`config.mk`:
```
export PLATFORM = ihp-sg13g2
export DESIGN_NAME = ascii_num_parser
export DESIGN_NICKNAME = d
export VERILOG_FILES = /design/src/rtl/ascii_num_parser.sv
export SDC_FILE = /design/constraint.sdc
export NUM_CORES = 1
export LEC_CHECK = 0
export BUFFER_PORTS_ARGS = -buffer_cell sg13g2_buf_2
export CAP_MARGIN = 10
export CORE_UTILIZATION = 30
export CTS_CLUSTER_SIZE = 5
export DETAILED_ROUTE_END_ITERATION = 16
export GPL_TIMING_DRIVEN = 0
export PLACE_DENSITY = 0.44
export SLEW_MARGIN = 30
export SYNTH_ARGS = -nofsm -noshare
export SYNTH_HDL_FRONTEND = slang
export SYNTH_SLANG_ARGS = --single-unit
```
`constraint.sdc`:
```
create_clock -name clk -period 3.3 [get_ports clk]
set_clock_uncertainty 0.1 [all_clocks]
set_input_delay 0 -clock clk [delete_from_list [all_inputs] [get_ports clk]]
set_output_delay 0 -clock clk [all_outputs]
set_load 0.01 [all_outputs]
```
`src/rtl/ascii_num_parser.sv`:
```
// Streaming ASCII decimal/hex number parser with optional sign.
// One character per beat in, one binary result per number out.
module ascii_num_parser #(
    parameter int MAX_DIGITS = 10,
    parameter int OUT_W      = 32,
    parameter bit SIGNED_EN  = 1'b1
) (
    input  logic             clk,
    input  logic             rst_n,
    input  logic             s_valid,
    output logic             s_ready,
    input  logic [7:0]       s_data,
    input  logic             s_last,
    input  logic             mode_hex,
    output logic             m_valid,
    input  logic             m_ready,
    output logic [OUT_W-1:0] m_data,
    output logic             m_err,
    output logic             m_ovf,
    output logic             busy
);

    localparam int AW = OUT_W + 5;
    localparam int CW = $clog2(MAX_DIGITS + 1);

    localparam logic [AW-1:0] ONE   = AW'(1);
    localparam logic [AW-1:0] LIM_U = (ONE << OUT_W) - ONE;
    localparam logic [AW-1:0] LIM_P = (ONE << (OUT_W - 1)) - ONE;
    localparam logic [AW-1:0] LIM_N = ONE << (OUT_W - 1);

    typedef enum logic [1:0] {
        IDLE,
        ACCUM,
        OUTPUT
    } state_t;

    state_t          state_q, state_d;
    logic [AW-1:0]   acc_q, acc_d;
    logic [CW-1:0]   cnt_q, cnt_d;
    logic            hex_q, hex_d;
    logic            neg_q, neg_d;
    logic            err_q, err_d;
    logic            ovf_q, ovf_d;

    logic            first;
    logic            beat;
    logic            c_hex;
    logic            c_neg;
    logic [AW-1:0]   c_acc;
    logic            is_dig;
    logic            is_sign;
    logic [3:0]      dig;
    logic [AW-1:0]   mul;
    logic [AW-1:0]   sum;
    logic [AW-1:0]   lim;
    logic            bad;
    logic [OUT_W-1:0] mag;

    assign first = (state_q == IDLE);
    assign beat  = s_valid && s_ready;

    // On the first beat the stored context is stale; use cleared values.
    assign c_hex = first ? mode_hex : hex_q;
    assign c_neg = first ? 1'b0 : neg_q;
    assign c_acc = first ? '0 : acc_q;

    assign is_sign = first && SIGNED_EN &&
                     (s_data == 8'h2D || s_data == 8'h2B);

    always_comb begin
        is_dig = 1'b0;
        dig    = '0;
        unique case (1'b1)
            (s_data >= 8'h30 && s_data <= 8'h39): begin
                is_dig = 1'b1;
                dig    = 4'(s_data - 8'h30);
            end
            (c_hex && s_data >= 8'h61 && s_data <= 8'h66): begin
                is_dig = 1'b1;
                dig    = 4'(s_data - 8'h57);
            end
            (c_hex && s_data >= 8'h41 && s_data <= 8'h46): begin
                is_dig = 1'b1;
                dig    = 4'(s_data - 8'h37);
            end
            default: ;
        endcase
    end

    assign mul = c_hex ? (c_acc << 4)
                       : ((c_acc << 3) + (c_acc << 1));
    assign sum = mul + AW'(dig);
    assign lim = c_neg     ? LIM_N :
                 SIGNED_EN ? LIM_P : LIM_U;

    always_comb begin
        state_d = state_q;
        acc_d   = acc_q;
        cnt_d   = cnt_q;
        hex_d   = hex_q;
        neg_d   = neg_q;
        err_d   = err_q;
        ovf_d   = ovf_q;
        unique case (state_q)
            IDLE, ACCUM: begin
                if (beat) begin
                    acc_d = c_acc;
                    hex_d = c_hex;
                    neg_d = c_neg;
                    err_d = first ? 1'b0 : err_q;
                    ovf_d = first ? 1'b0 : ovf_q;
                    cnt_d = first ? '0 : cnt_q;
                    if (is_sign) begin
                        neg_d = (s_data == 8'h2D);
                    end else if (is_dig) begin
                        // Count saturates at MAX_DIGITS; any digit past it is an error.
                        if (cnt_d == CW'(MAX_DIGITS))
                            err_d = 1'b1;
                        else
                            cnt_d = cnt_d + 1'b1;
                        if (!ovf_d) begin
                            if (sum > lim)
                                ovf_d = 1'b1;
                            else
                                acc_d = sum;
                        end
                    end else begin
                        err_d = 1'b1;
                    end
                    state_d = s_last ? OUTPUT : ACCUM;
                end
            end
            OUTPUT: begin
                if (m_ready)
                    state_d = IDLE;
            end
            default: state_d = IDLE;
        endcase
    end

    always_ff @(posedge clk or negedge rst_n) begin
        if (!rst_n) begin
            state_q <= IDLE;
            acc_q   <= '0;
            cnt_q   <= '0;
            hex_q   <= 1'b0;
            neg_q   <= 1'b0;
            err_q   <= 1'b0;
            ovf_q   <= 1'b0;
        end else begin
            state_q <= state_d;
            acc_q   <= acc_d;
            cnt_q   <= cnt_d;
            hex_q   <= hex_d;
            neg_q   <= neg_d;
            err_q   <= err_d;
            ovf_q   <= ovf_d;
        end
    end

    assign s_ready = (state_q != OUTPUT);
    assign m_valid = (state_q == OUTPUT);
    assign busy    = (state_q != IDLE);

    assign bad   = err_q || (cnt_q == '0);
    assign mag   = acc_q[OUT_W-1:0];
    assign m_err = m_valid && bad;
    assign m_ovf = m_valid && ovf_q;

    always_comb begin
        m_data = '0;
        if (m_valid && !bad && !ovf_q)
            m_data = neg_q ? (~mag + 1'b1) : mag;
    end

endmodule

```
== After elaboration in Yosys (flattened, before gate mapping) ==
Index checks and enable logic that the tools add are counted.
Storage, ports and cells
  bits of input ports: 14
  bits in registers: 47
  output and inout port bits: 37
Operators by class
  add/sub/neg operators: 7
  order comparisons: 7
  reduce and logical (&&, ||, !) cells: 22
  bitwise gates (word level): 1
  muxes and demuxes: 31
  equal/unequal tests: 8
Operator list (count)
  $mux 37: 6
  $mux 32: 3
  $add 37x37->37: 1
  $add 37x4->37: 1
  $gt 37x32->1: 1
  $add 32x1->32 const B: 1
  $not 32->32: 1
  $eq 8x6->1 const B: 2
  $ge 8x7->1 const B: 2
  $le 8x7->1 const B: 2
  $mux 4: 4
  $mux 1: 13
  $pmux 4 s3: 1
  $logic_and 1x1->1: 11
  $ge 8x6->1 const B: 1
  $le 8x6->1 const B: 1
  $sub 4x3->4 const B: 2
  $mux 2: 3
  $add 4x1->4 const B: 1
  $eq 4x4->1 const B: 1
  $logic_not 4->1: 1
  $ne 2x2->1 const B: 2
  $pmux 2 s2: 1
  $reduce_and 2->1: 2
  10 further kinds: 12

== Longest topological paths before layout ==
Gate-level depths: netlist of run 1.
  depth in word-level cells: 11
  depth in mapped cells: 22
  depth with buffers taken out: 15

== Worst setup path after synthesis of run 1 ==
Ideal clock, no wire load.
  kind: flip-flop to flip-flop
  start: register acc_q[8]
  end: register acc_q[31]
  arrival: 2.680 ns
  buffers on the path: 4
  slack: 0.392 ns
  stages on the path, launching flop included: 19
  clock period less this slack: 2.908 ns
  data required time: 3.072 ns
  library setup time: 0.128 ns
  path through: dfrbpq_1 buf_8 xor2_1 nand4_1 nor2_1 a22oi_1 a22oi_1 mux2_1 buf_1 nor4_1 nand4_1 nor4_2 nand4_1 a221oi_1 nand2b_2 nand3_1 buf_4 buf_8 o21ai_1
Between the ends
  word-level cells in the longest chain between the ends: 9
RTL lines
  start, declared: RTL line 38  | logic [AW-1:0] acc_q, acc_d;
  start signal, assigned: RTL line 144  | acc_q <= '0;
  start signal, assigned: RTL line 152  | acc_q <= acc_d;
  $mux 37 (*): RTL line 65  | assign c_acc = first ? '0 : acc_q;
  $add 37x37->37: RTL line 91  | : ((c_acc << 3) + (c_acc << 1));
  $mux 37 (*): RTL line 90  | assign mul = c_hex ? (c_acc << 4)
  $add 37x4->37 (*): RTL line 92  | assign sum = mul + AW'(dig);
  $gt 37x32->1: RTL line 122  | if (sum > lim)
  $mux 37 (*): RTL line 122
  $mux 37 (*): RTL line 121  | if (!ovf_d) begin
  $mux 37 (*): RTL line 115  | end else if (is_dig) begin
  $mux 37 (*): RTL line 113  | if (is_sign) begin
Mark *: on every way between the ends. The rest lies on a longest branch, timed or not.
A chain may end at the register's enable or synchronous reset.

== Worst setup path in the final report of run 1 ==
  start: register state_q[1]
  end: register acc_q[15]
Between the ends
  word-level cells in the longest chain between the ends: 11
  elaborated cells between the ends (all ways): 27
  classes of those cells: add/sub (2); order compare (1); eq/ne (2); mux (12); reduce/logical (10)
RTL lines
  start, declared: RTL line 37  | state_t state_q, state_d;
  start signal, assigned: RTL line 151  | state_q <= state_d;
  parallel branches: the longest is 11 deep, another holds $add 37x37->37
Several ways; the timed one is not identified.

==> results_dict.tcl, run 1 <==
set metrics [dict create \
    crit_path_end_kind "flip-flop" \
    drt_iter0_markers 924 \
    period_share_pct 107.0 \
    synth_seq_area_share_pct 14.54 \
    finalHoldViolCount 0 \
    dp_hpwl_mm 46.26 \
    cts.path.max_buffers 2 \
    grt_pass1_vias 11210 \
    totalWireLength_mm 58.73 \
    fillCellCount 3478 \
    drv_cap 0 \
    multi_input_area_sq_um 11670 \
    fin_area_sq_um 18950 \
    critPathKind "flip-flop to flip-flop" \
    ys_ff_latch 46 \
    synth_cells 1429 \
    arrival_ns 3.46 \
    worstSkewPairLatency_ns 0.19 \
    power.density_nw_per_um2 103.0 \
    setup_tns_ns -5.431 \
    clkSinkCount 46 \
    gp_congestion 0.5027 \
    yosysWarnings 1 \
    tapCellCount 0 \
    avgSynthCellArea_sq_um 10.84 \
    outcome "complete, but fails checks" \
    dpl_cell_area_sq_um 16710 \
    cts_tree "built" \
    firstDrtPassIters 5 \
    register_area_sq_um 2270 \
    rr_endpoint "acc_q[15]" \
    mostFrequentLayoutCells "buf_1, o21ai_1, nor2_1, nand2_1, a21oi_1" \
    drive_gt1_share_pct 13.84 \
    cp_max_fo 8 \
    violations "negative setup slack" \
    dieArea_sq_um 68790 \
    grt_max_degree 9 \
    numCtsBuffers 9 \
    period_needed_ns 3.530 \
    clk_pin_slew_ns 0.04 \
    rsz0062_at_grt "yes" \
    syn-num-nets 1443 \
    drcViolationCount 0 \
    max_freq_ghz 0.2833 \
    nets 1727 \
    die_w_um 262.3 \
    die_y_um 262.3 \
    antenna_found_initial 0 \
    syn_area_sq_um 15500 \
    core_area_sq_um 50530 \
    hold_path.startpoint "s_data[2]" \
    r2r-start "state_q[1]" \
    grt_pass1_wl_mm 85.18 \
    setup_slack_ns -0.2304 \
    vias_per_cell 6.770 \
    ys.flop_type "dfrbpq_1" \
    hold_end "err_q" \
    rrSetupSlack_ns -0.23 \
    layout_commonest_cell "buf_1" \
    grt_usage_pct 11.01 \
    ctsHtreeMaxLevel 3 \
    ir_drop_v 0.004361 \
    holdPathStages 4 \
    cp.required_ns 3.23 \
    drv_fanout 0 \
    wire_per_inst_um 34.28 \
    min_path_type "input port to flip-flop" \
    fp-row-count 59 \
    antenna_left 0 \
    finalSetupViolCount 35 \
    gr-total-overflow 0 \
    cts_root_buf "buf_8" \
    port_buffers 46 \
    n_antenna_cell 0 \
    area_growth_syn_to_layout_pct 22.29 \
    critPathLaunchType "flip-flop" \
    boundaryPins 51 \
    vias 11600 \
    worstMarginPinSlew_ns 0.4494 \
    start_util_pct 30.67 \
    p_leak_nw 2040 \
    synthDistinctLibCells 34 \
    relSlewSlack_pct 82.08 \
    slew_viol_final 0 \
    r2r_cells 26 \
]
-- sequential cells by signal, summed over array words and instances (netlist names) --
name / flops
acc_q: 36
cnt_q: 4
state_q: 2
err_q: 1
hex_q: 1
neg_q: 1
ovf_q: 1
-- cells in the mapped netlist (23+ instances only) --
cell | number | area share (%)
a21o_1 | 39 | 3.2
a21oi_1 | 124 | 7.3
a221oi_1 | 39 | 3.7
a22oi_1 | 24 | 1.7
and2_1 | 47 | 2.8
and3_1 | 23 | 1.9
buf_1 | 125 | 5.9
buf_2 | 34 | 2.0
dfrbpq_1 | 46 | 15
inv_1 | 49 | 1.7
nand2_1 | 132 | 6.2
nand2b_1 | 26 | 1.5
nand3_1 | 46 | 2.7
nand4_1 | 33 | 2.3
nor2_1 | 149 | 7.0
nor2b_1 | 26 | 1.5
nor3_1 | 44 | 2.6
o21ai_1 | 199 | 12
or2_1 | 32 | 1.9
xnor2_1 | 59 | 5.5
xor2_1 | 32 | 3.0
-- where the power goes --
group          switching, mW  internal [mW]  total [mW]
Sequential           0.00422          0.770       0.775
Combinational          0.506          0.283       0.790
Clock                  0.184          0.203       0.389
Total                  0.694           1.26        1.95
-- cell families after synthesis --
kind of cell / after synthesis / share of synthesized area (%)
AND/OR/NAND/NOR: 629 / 36.39
AO/OA/AOI/OAI: 425 / 27.44
buffers and inverters: 220 / 10.98
XOR/XNOR: 91 / 8.524
flip-flops: 46 / 14.54
multiplexers: 18 / 2.119
-- per-layer routing --
layer / GRT usage (%) / up-vias / share of wire (%) / wire length [um]
Metal1: - / 5579 / - / -
Metal2: 25.32 / 5526 / 45 / 26500
Metal3: 18.70 / 482 / 48 / 28000
Metal4: 0.6894 / 10 / 7.1 / 4178
Metal5: 0 / - / 0.089 / 52
-- what timing repair did --
action,in CTS,in global routing
hold buffers,6,0
pin swaps,60,53
setup buffers,88,39
endpoints found under the hold margin,3,0
resized for setup,157,51
setup endpoints to repair,52,42
-- critical path, stage by stage (launching register included) --
cell	delay, ns
dfrbpq_2	0.19
buf_8	0.09
nor2_2	0.11
inv_4	0.05
buf_8	0.08
buf_16	0.07
a221oi_1	0.15
o21ai_1	0.09
buf_2	0.12
buf_1	0.08
a221oi_1	0.15
buf_2	0.15
buf_1	0.08
mux2_1	0.15
nand3b_1	0.05
buf_1	0.14
nand4_1	0.17
nor4_2	0.23
nand4_1	0.19
buf_1	0.12
a221oi_1	0.17
nand2b_2	0.15
nand3_1	0.08
buf_4	0.11
buf_8	0.08
buf_16	0.07
o21ai_1	0.15
-- per-stage QoR --
| stage | hold slack (ns) | setup slack [ns] | power [mW] | cells | util (%) |
|---|---|---|---|---|---|
| after floorplan | -0.01908 | 0.3918 | 1.105 | 1429 | - |
| after global placement | 0.05084 | -0.8993 | 1.350 | 1475 | 31.50 |
| after detailed placement | 0.04953 | -2.008 | 1.414 | 1585 | 33.08 |
| after CTS | 0.01774 | -0.07451 | 1.923 | 1683 | 36.47 |
| after global routing | 0.04008 | -0.4092 | 2.037 | 1713 | 37.51 |
| final | 0.03805 | -0.2304 | 1.953 | 1713 | 37.51 |
-- layout make-up --
cell class              count  area share [%]
plain buffers             163           8.339
clock buffers               9           1.120
clock inverters             2         0.05744
inverters                  49           1.561
multi-input cells        1163           61.57
flip-flops and latches     46           11.98
repair buffers            281           15.38
-- worst max path at each step --
stage               startpoint   endpoint  slack (ns)
floorplan             acc_q[8]  acc_q[31]        0.39
detailed placement  state_q[0]  acc_q[15]       -2.01
finish              state_q[1]  acc_q[15]       -0.23
global placement    state_q[0]   acc_q[8]       -0.90
CTS                 state_q[0]   acc_q[8]       -0.07
global route          acc_q[1]   acc_q[0]       -0.41
Note: power is estimated with default switching activity, not from simulation.
==> run 2: changes to the inputs <==
- ABC_AREA: default -> 1
- PLACE_DENSITY: 0.44 -> 0.46
- clock period: 3.3 -> 2.9 ns (I/O delays scaled with it)
==> results_dict.tcl, run 2 <==
set metrics [dict create \
    outcome "complete, but fails checks" \
    violations "negative setup slack" \
    critPathLaunchType "flip-flop" \
    largest_reg_flops 36 \
    timing.hold.ws_ns 0.009617 \
    fin_cells 1486 \
    dieArea_sq_um 53100 \
    clkSinkCount 46 \
    switchingPower_mw 1.125 \
    metal2_length_mm 19.73 \
    synthDistinctLibCells 34 \
    grt_usage_pct 9.275 \
    mostFrequentLayoutCells "buf_1, nand2_1, nor2_1, inv_1, nand3_1" \
    ys.flop_type "dfrbpq_1" \
    p_int_mw 1.798 \
    route.metal3.wl_mm 16.35 \
    vias_per_cell 5.834 \
    combPwrFrac_pct 48.9 \
    ctsHtreeMaxLevel 3 \
    slew_viol_final 0 \
    numCtsBuffers 9 \
    relSlewSlack_pct 81.19 \
    critPathKind "flip-flop to flip-flop" \
    boundaryPins 51 \
    drive_gt1_share_pct 17.23 \
    power.density_nw_per_um2 195.6 \
    yosysWarnings 1 \
    vias 8669 \
    critPathBufInv 11 \
    drt_iter0_markers 463 \
    drv_fanout 0 \
    cp_top_family "simple AND/OR/NAND/NOR gates" \
    reg.largest.list "acc_q: 36 flops, cnt_q: 4 flops, state_q: 2 flops" \
    antenna_found_initial 0 \
    seqPwrFrac_pct 35.4 \
    gp_congestion 0.4688 \
    crit_path_end_kind "flip-flop" \
    crit_top_cell "nand2_2" \
    p_leak_nw 1448 \
    highest_layer "Metal5" \
    cts_tree "built" \
    drcViolationCount 0 \
    finalSetupViolCount 45 \
    max_freq_ghz 0.2183 \
    period_needed_ns 4.580 \
    ys_ff_latch 46 \
    nets 1495 \
    route.metal4.wl_mm 1.559 \
    period_share_pct 157.9 \
    avgSynthCellArea_sq_um 9.810 \
    power.share.clock_pct 15.6 \
    cts_root_buf "buf_8" \
    dp_hpwl_mm 28.65 \
    core_area_sq_um 37570 \
    n_antenna_cell 0 \
    port_buffers 49 \
    synth_commonest_cells "nand2_1, nor2_1, inv_1" \
    power_mw 2.925 \
    area_growth_syn_to_layout_pct 30.48 \
    cp.required_ns 2.87 \
    switching_share_pct 38.46 \
    layout_commonest_cell "buf_1" \
    ir_drop_v 0.006066 \
    synth_cells 1168 \
    worstMarginPinSlew_ns 0.4716 \
    grt_pass1_vias 8470 \
    gr-total-overflow 0 \
    syn-num-nets 1182 \
    setup_slack_ns -1.680 \
    start_util_pct 30.50 \
    syn_area_sq_um 11460 \
    arrival_ns 4.55 \
    fp-row-count 51 \
    crit_path_max_incr_delay_ns 0.19 \
    cts.path.max_buffers 2 \
    synth_most_common_cell "nand2_1" \
    min_path_type "input port to flip-flop" \
    cp_max_fo 8 \
    totalWireLength_mm 37.69 \
    antenna_left 0 \
    yosysTopAreaCellShare_pct 19.67 \
    top_register "acc_q" \
    tapCellCount 0 \
    rsz0062_at_grt "yes" \
    synth_seq_area_share_pct 19.67 \
    finalHoldViolCount 0 \
    die_y_um 230.4 \
    netlist.top_cell.by_area "dfrbpq_1" \
    grt_max_degree 9 \
    synth_area_leaders "dfrbpq_1, nand2_1, nor2_1, nand3_1, a21oi_1" \
    clk_pin_slew_ns 0.04 \
    die_w_um 230.4 \
    wire_per_inst_um 25.37 \
    grt_pass1_wl_mm 57.19 \
    worstSkewPairLatency_ns 0.19 \
    placed_cells 1262 \
    drv_cap 0 \
    firstDrtPassIters 5 \
    slowest_stage "nor2b_2" \
]
[run 2: cell type report]
cell class,count,area [sq um]
Timing Repair Buffer,304,2736
Clock buffer,14,248.6
Sequential cell,46,2263
Multi-Input combinational cell,920,8315
Buffer,41,471.7
Fill cell,2647,22620
Clock inverter,2,10.89
Inverter,159,905.4
[run 2: power by group through the flow]
stage / Clock, mW / Sequential [mW] / Combinational [mW]
2_1_floorplan: 0 / 1.02 / 0.717
3_3_place_gp: 0 / 1.04 / 0.993
3_5_place_dp: 0 / 1.04 / 1.04
4_1_cts: 0.462 / 1.03 / 1.35
5_1_grt: 0.490 / 1.04 / 1.57
6_report: 0.458 / 1.04 / 1.43
[run 2: final timing paths]
path                       startpoint         to  slack [ns]  cells after the start
setup reg to reg           state_q[1]   acc_q[9]       -1.68                     48
max in group asynchronous       rst_n  acc_q[13]        2.01                      4
setup / recovery           state_q[1]   acc_q[9]       -1.68                     48
min in group asynchronous       rst_n   acc_q[1]        0.35                      3
hold reg to reg             acc_q[34]  acc_q[34]        0.19                      1
hold / removal              s_data[5]      neg_q        0.01                      5
[run 2: tightest hold or removal path, cell delays in order]
cell and delay [ns]:
buf_2 0.06, nand3b_1 0.05, nor3_1 0.05, nand3_1 0.05, nand2_1 0.04
[run 2: kinds of logic after synthesis]
kind of cell              count (synthesis)  synth area share, %
buffers and inverters                   202                11.54
DFF                                      46                19.67
AOI/OAI and AO/OA                       176                14.36
and+or+nand+nor                         712                50.37
xor gates and xnor gates                 32                4.054
[run 2: layer usage]
metal,vias up,global-route usage (%)
Metal2,3993,23.28
Metal3,265,14.62
Metal1,4409,-
Metal5,-,0
Metal4,2,0.1304
[run 2: what timing repair did]
| action | in CTS | in global routing |
|---|---|---|
| endpoints found under the hold margin | 4 | 0 |
| setup buffers | 201 | 63 |
| gates resized for setup | 110 | 67 |
| hold buffers | 8 | 0 |
| pin swaps | 48 | 81 |
| setup endpoints to repair | 52 | 55 |
[run 2: metrics by stage]
stage	util (%)	TNS [ns]	instance area (sq um)	worst slack, ns
floorplan	-	-41.73	11470	-1.172
global placement	31.72	-85.78	11920	-2.217
detailed placement	32.58	-104.84	12240	-2.829
CTS	38.89	-57.94	14610	-1.592
global route	39.80	-76.01	14950	-1.985
finish	39.80	-61.79	14950	-1.680
==> run 3: changes to the inputs <==
- CORE_MARGIN: default -> 20
==> results_dict.tcl, run 3 (synthesis gave the netlist of run 2 again) <==
set metrics [dict create \
    drv_cap 0 \
    grt_pass1_vias 8553 \
    period_share_pct 153.0 \
    fillCellCount 2574 \
    metal4_usage_pct 0.2850 \
    min_path_type "input port to flip-flop" \
    grt_max_degree 9 \
    grt_pass1_wl_mm 58.15 \
    outcome "complete, but fails checks" \
    route.metal4.wl_mm 1.309 \
    drive_gt1_share_pct 17.95 \
    crit_top_cell "nand2_2" \
    relSlewSlack_pct 81.05 \
    worstSkewPairLatency_ns 0.19 \
    cts_tree "built" \
    finalHoldViolCount 0 \
    crit_path_max_incr_delay_ns 0.19 \
    wire_per_inst_um 25.32 \
    ir_drop_v 0.006695 \
    hold_path.startpoint "s_valid" \
    busiest_layer "Metal2" \
    antenna_found_initial 0 \
    drv_fanout 0 \
    p_leak_nw 1390 \
    holdPathStages 4 \
    nets 1513 \
    r2r_cells 46 \
    max_freq_ghz 0.2254 \
    start_util_pct 31.11 \
    dieArea_sq_um 55430 \
    drt_iter0_markers 523 \
    tapCellCount 0 \
    top_register "acc_q" \
    numCtsBuffers 9 \
    setup_slack_ns -1.536 \
    finalSetupViolCount 48 \
    port_buffers 49 \
    critPathLaunchType "flip-flop" \
    n_antenna_cell 0 \
    die_w_um 235.4 \
    r2r-start "state_q[1]" \
    violations "negative setup slack" \
    reg.largest.list "acc_q: 36 flops, cnt_q: 4 flops, state_q: 2 flops" \
    layout_commonest_cell "buf_1" \
    firstDrtPassIters 4 \
    power.density_nw_per_um2 205.4 \
    hold_end "neg_q" \
    fp-row-count 50 \
    metal2_length_mm 19.94 \
    postLayoutCoreUtil_pct 41.20 \
    dp_hpwl_mm 28.60 \
    critPathKind "flip-flop to flip-flop" \
    rrSetupSlack_ns -1.54 \
    antenna_left 0 \
    gr-total-overflow 0 \
    pre_cts_ws_ns -2.736 \
    cts.path.max_buffers 2 \
    area_growth_syn_to_layout_pct 32.45 \
    grt_usage_pct 9.167 \
    mostFrequentLayoutCells "buf_1, nand2_1, nor2_1, inv_1, nand3_1" \
    period_needed_ns 4.436 \
    rr_endpoint "acc_q[27]" \
    grt_use_metal3_pct 14.78 \
    ctsHtreeMaxLevel 3 \
    die_y_um 235.4 \
    route.metal3.wl_mm 16.84 \
    fin_cells 1504 \
    vias_per_cell 5.688 \
    cts_root_buf "buf_8" \
    totalWireLength_mm 38.09 \
    cp.required_ns 2.85 \
    placed_cells 1262 \
    vias 8554 \
    core_area_sq_um 36830 \
    drcViolationCount 0 \
    gp_congestion 0.4762 \
    cp_max_fo 8 \
    arrival_ns 4.39 \
    slew_viol_final 0 \
    largest_reg_flops 36 \
    boundaryPins 51 \
    clkSinkCount 46 \
    worstMarginPinSlew_ns 0.4752 \
    rsz0062_at_grt "yes" \
    clk_pin_slew_ns 0.04 \
    slowest_stage "o21ai_1" \
    use_metal2_pct 22.44 \
    crit_path_end_kind "flip-flop" \
]
run 3: stage by stage:
| stage | TNS (ns) | hold WS [ns] | area [sq um] | power (mW) |
|---|---|---|---|---|
| after floorplan | -41.73 | -0.01883 | 11470 | 1.739 |
| after global placement | -84.80 | 0.04478 | 11920 | 2.031 |
| after detailed placement | -102.65 | 0.04562 | 12240 | 2.075 |
| after CTS | -58.18 | 0.02750 | 14880 | 3.012 |
| after global routing | -74.80 | 0.04792 | 15180 | 3.330 |
| final | -57.22 | 0.03571 | 15180 | 3.117 |
run 3: how the worst max path moves through the flow:
| stage | startpoint | end | slack [ns] | cells past startpoint |
|---|---|---|---|---|
| 2_1_floorplan | state_q[1] | acc_q[28] | -1.17 | 44 |
| 3_3_place_gp | hex_q | acc_q[27] | -2.19 | 44 |
| 3_5_place_dp | state_q[0] | acc_q[11] | -2.74 | 44 |
| 4_1_cts | state_q[0] | acc_q[27] | -1.57 | 48 |
| 5_1_grt | state_q[0] | acc_q[17] | -1.94 | 45 |
| 6_report | state_q[1] | acc_q[27] | -1.54 | 46 |
run 3: metal layers:
layer | up-vias | part of all wire, %
Metal5 | - | 0
Metal4 | 0 | 3.4
Metal3 | 191 | 44
Metal2 | 3921 | 52
Metal1 | 4442 | -
run 3: what timing repair did:
action	in CTS	in global routing
gates resized for setup	109	93
hold buffers	8	0
setup buffers	248	50
pin swaps	50	70
endpoints found under the hold margin	4	0
setup endpoints to repair	53	59
run 3: layout make-up:
cell class              instances  area (sq um)  share of cell area (%)
clock inverters                 2         10.89                 0.07174
inverters                     159         910.8                   6.002
plain buffers                  41         471.7                   3.109
repair buffers                322          2950                   19.44
multi-input cells             920          8319                   54.82
clock buffers                  14         248.6                   1.638
flip-flops and latches         46          2264                   14.92
run 3: critical path, delay by kind of cell (launching register included):
family          cells  cell delay [ns]
flops               1             0.18
buf+inv            11             0.90
compound gates      4             0.51
xor+xnor            1             0.10
simple gates       30             2.49
run 3: report_power, final:
| part | internal, mW | switching, mW |
|---|---|---|
| logic | 0.705 | 0.916 |
| clock network | 0.250 | 0.207 |
| registers | 0.981 | 0.0571 |
| total | 1.94 | 1.18 |
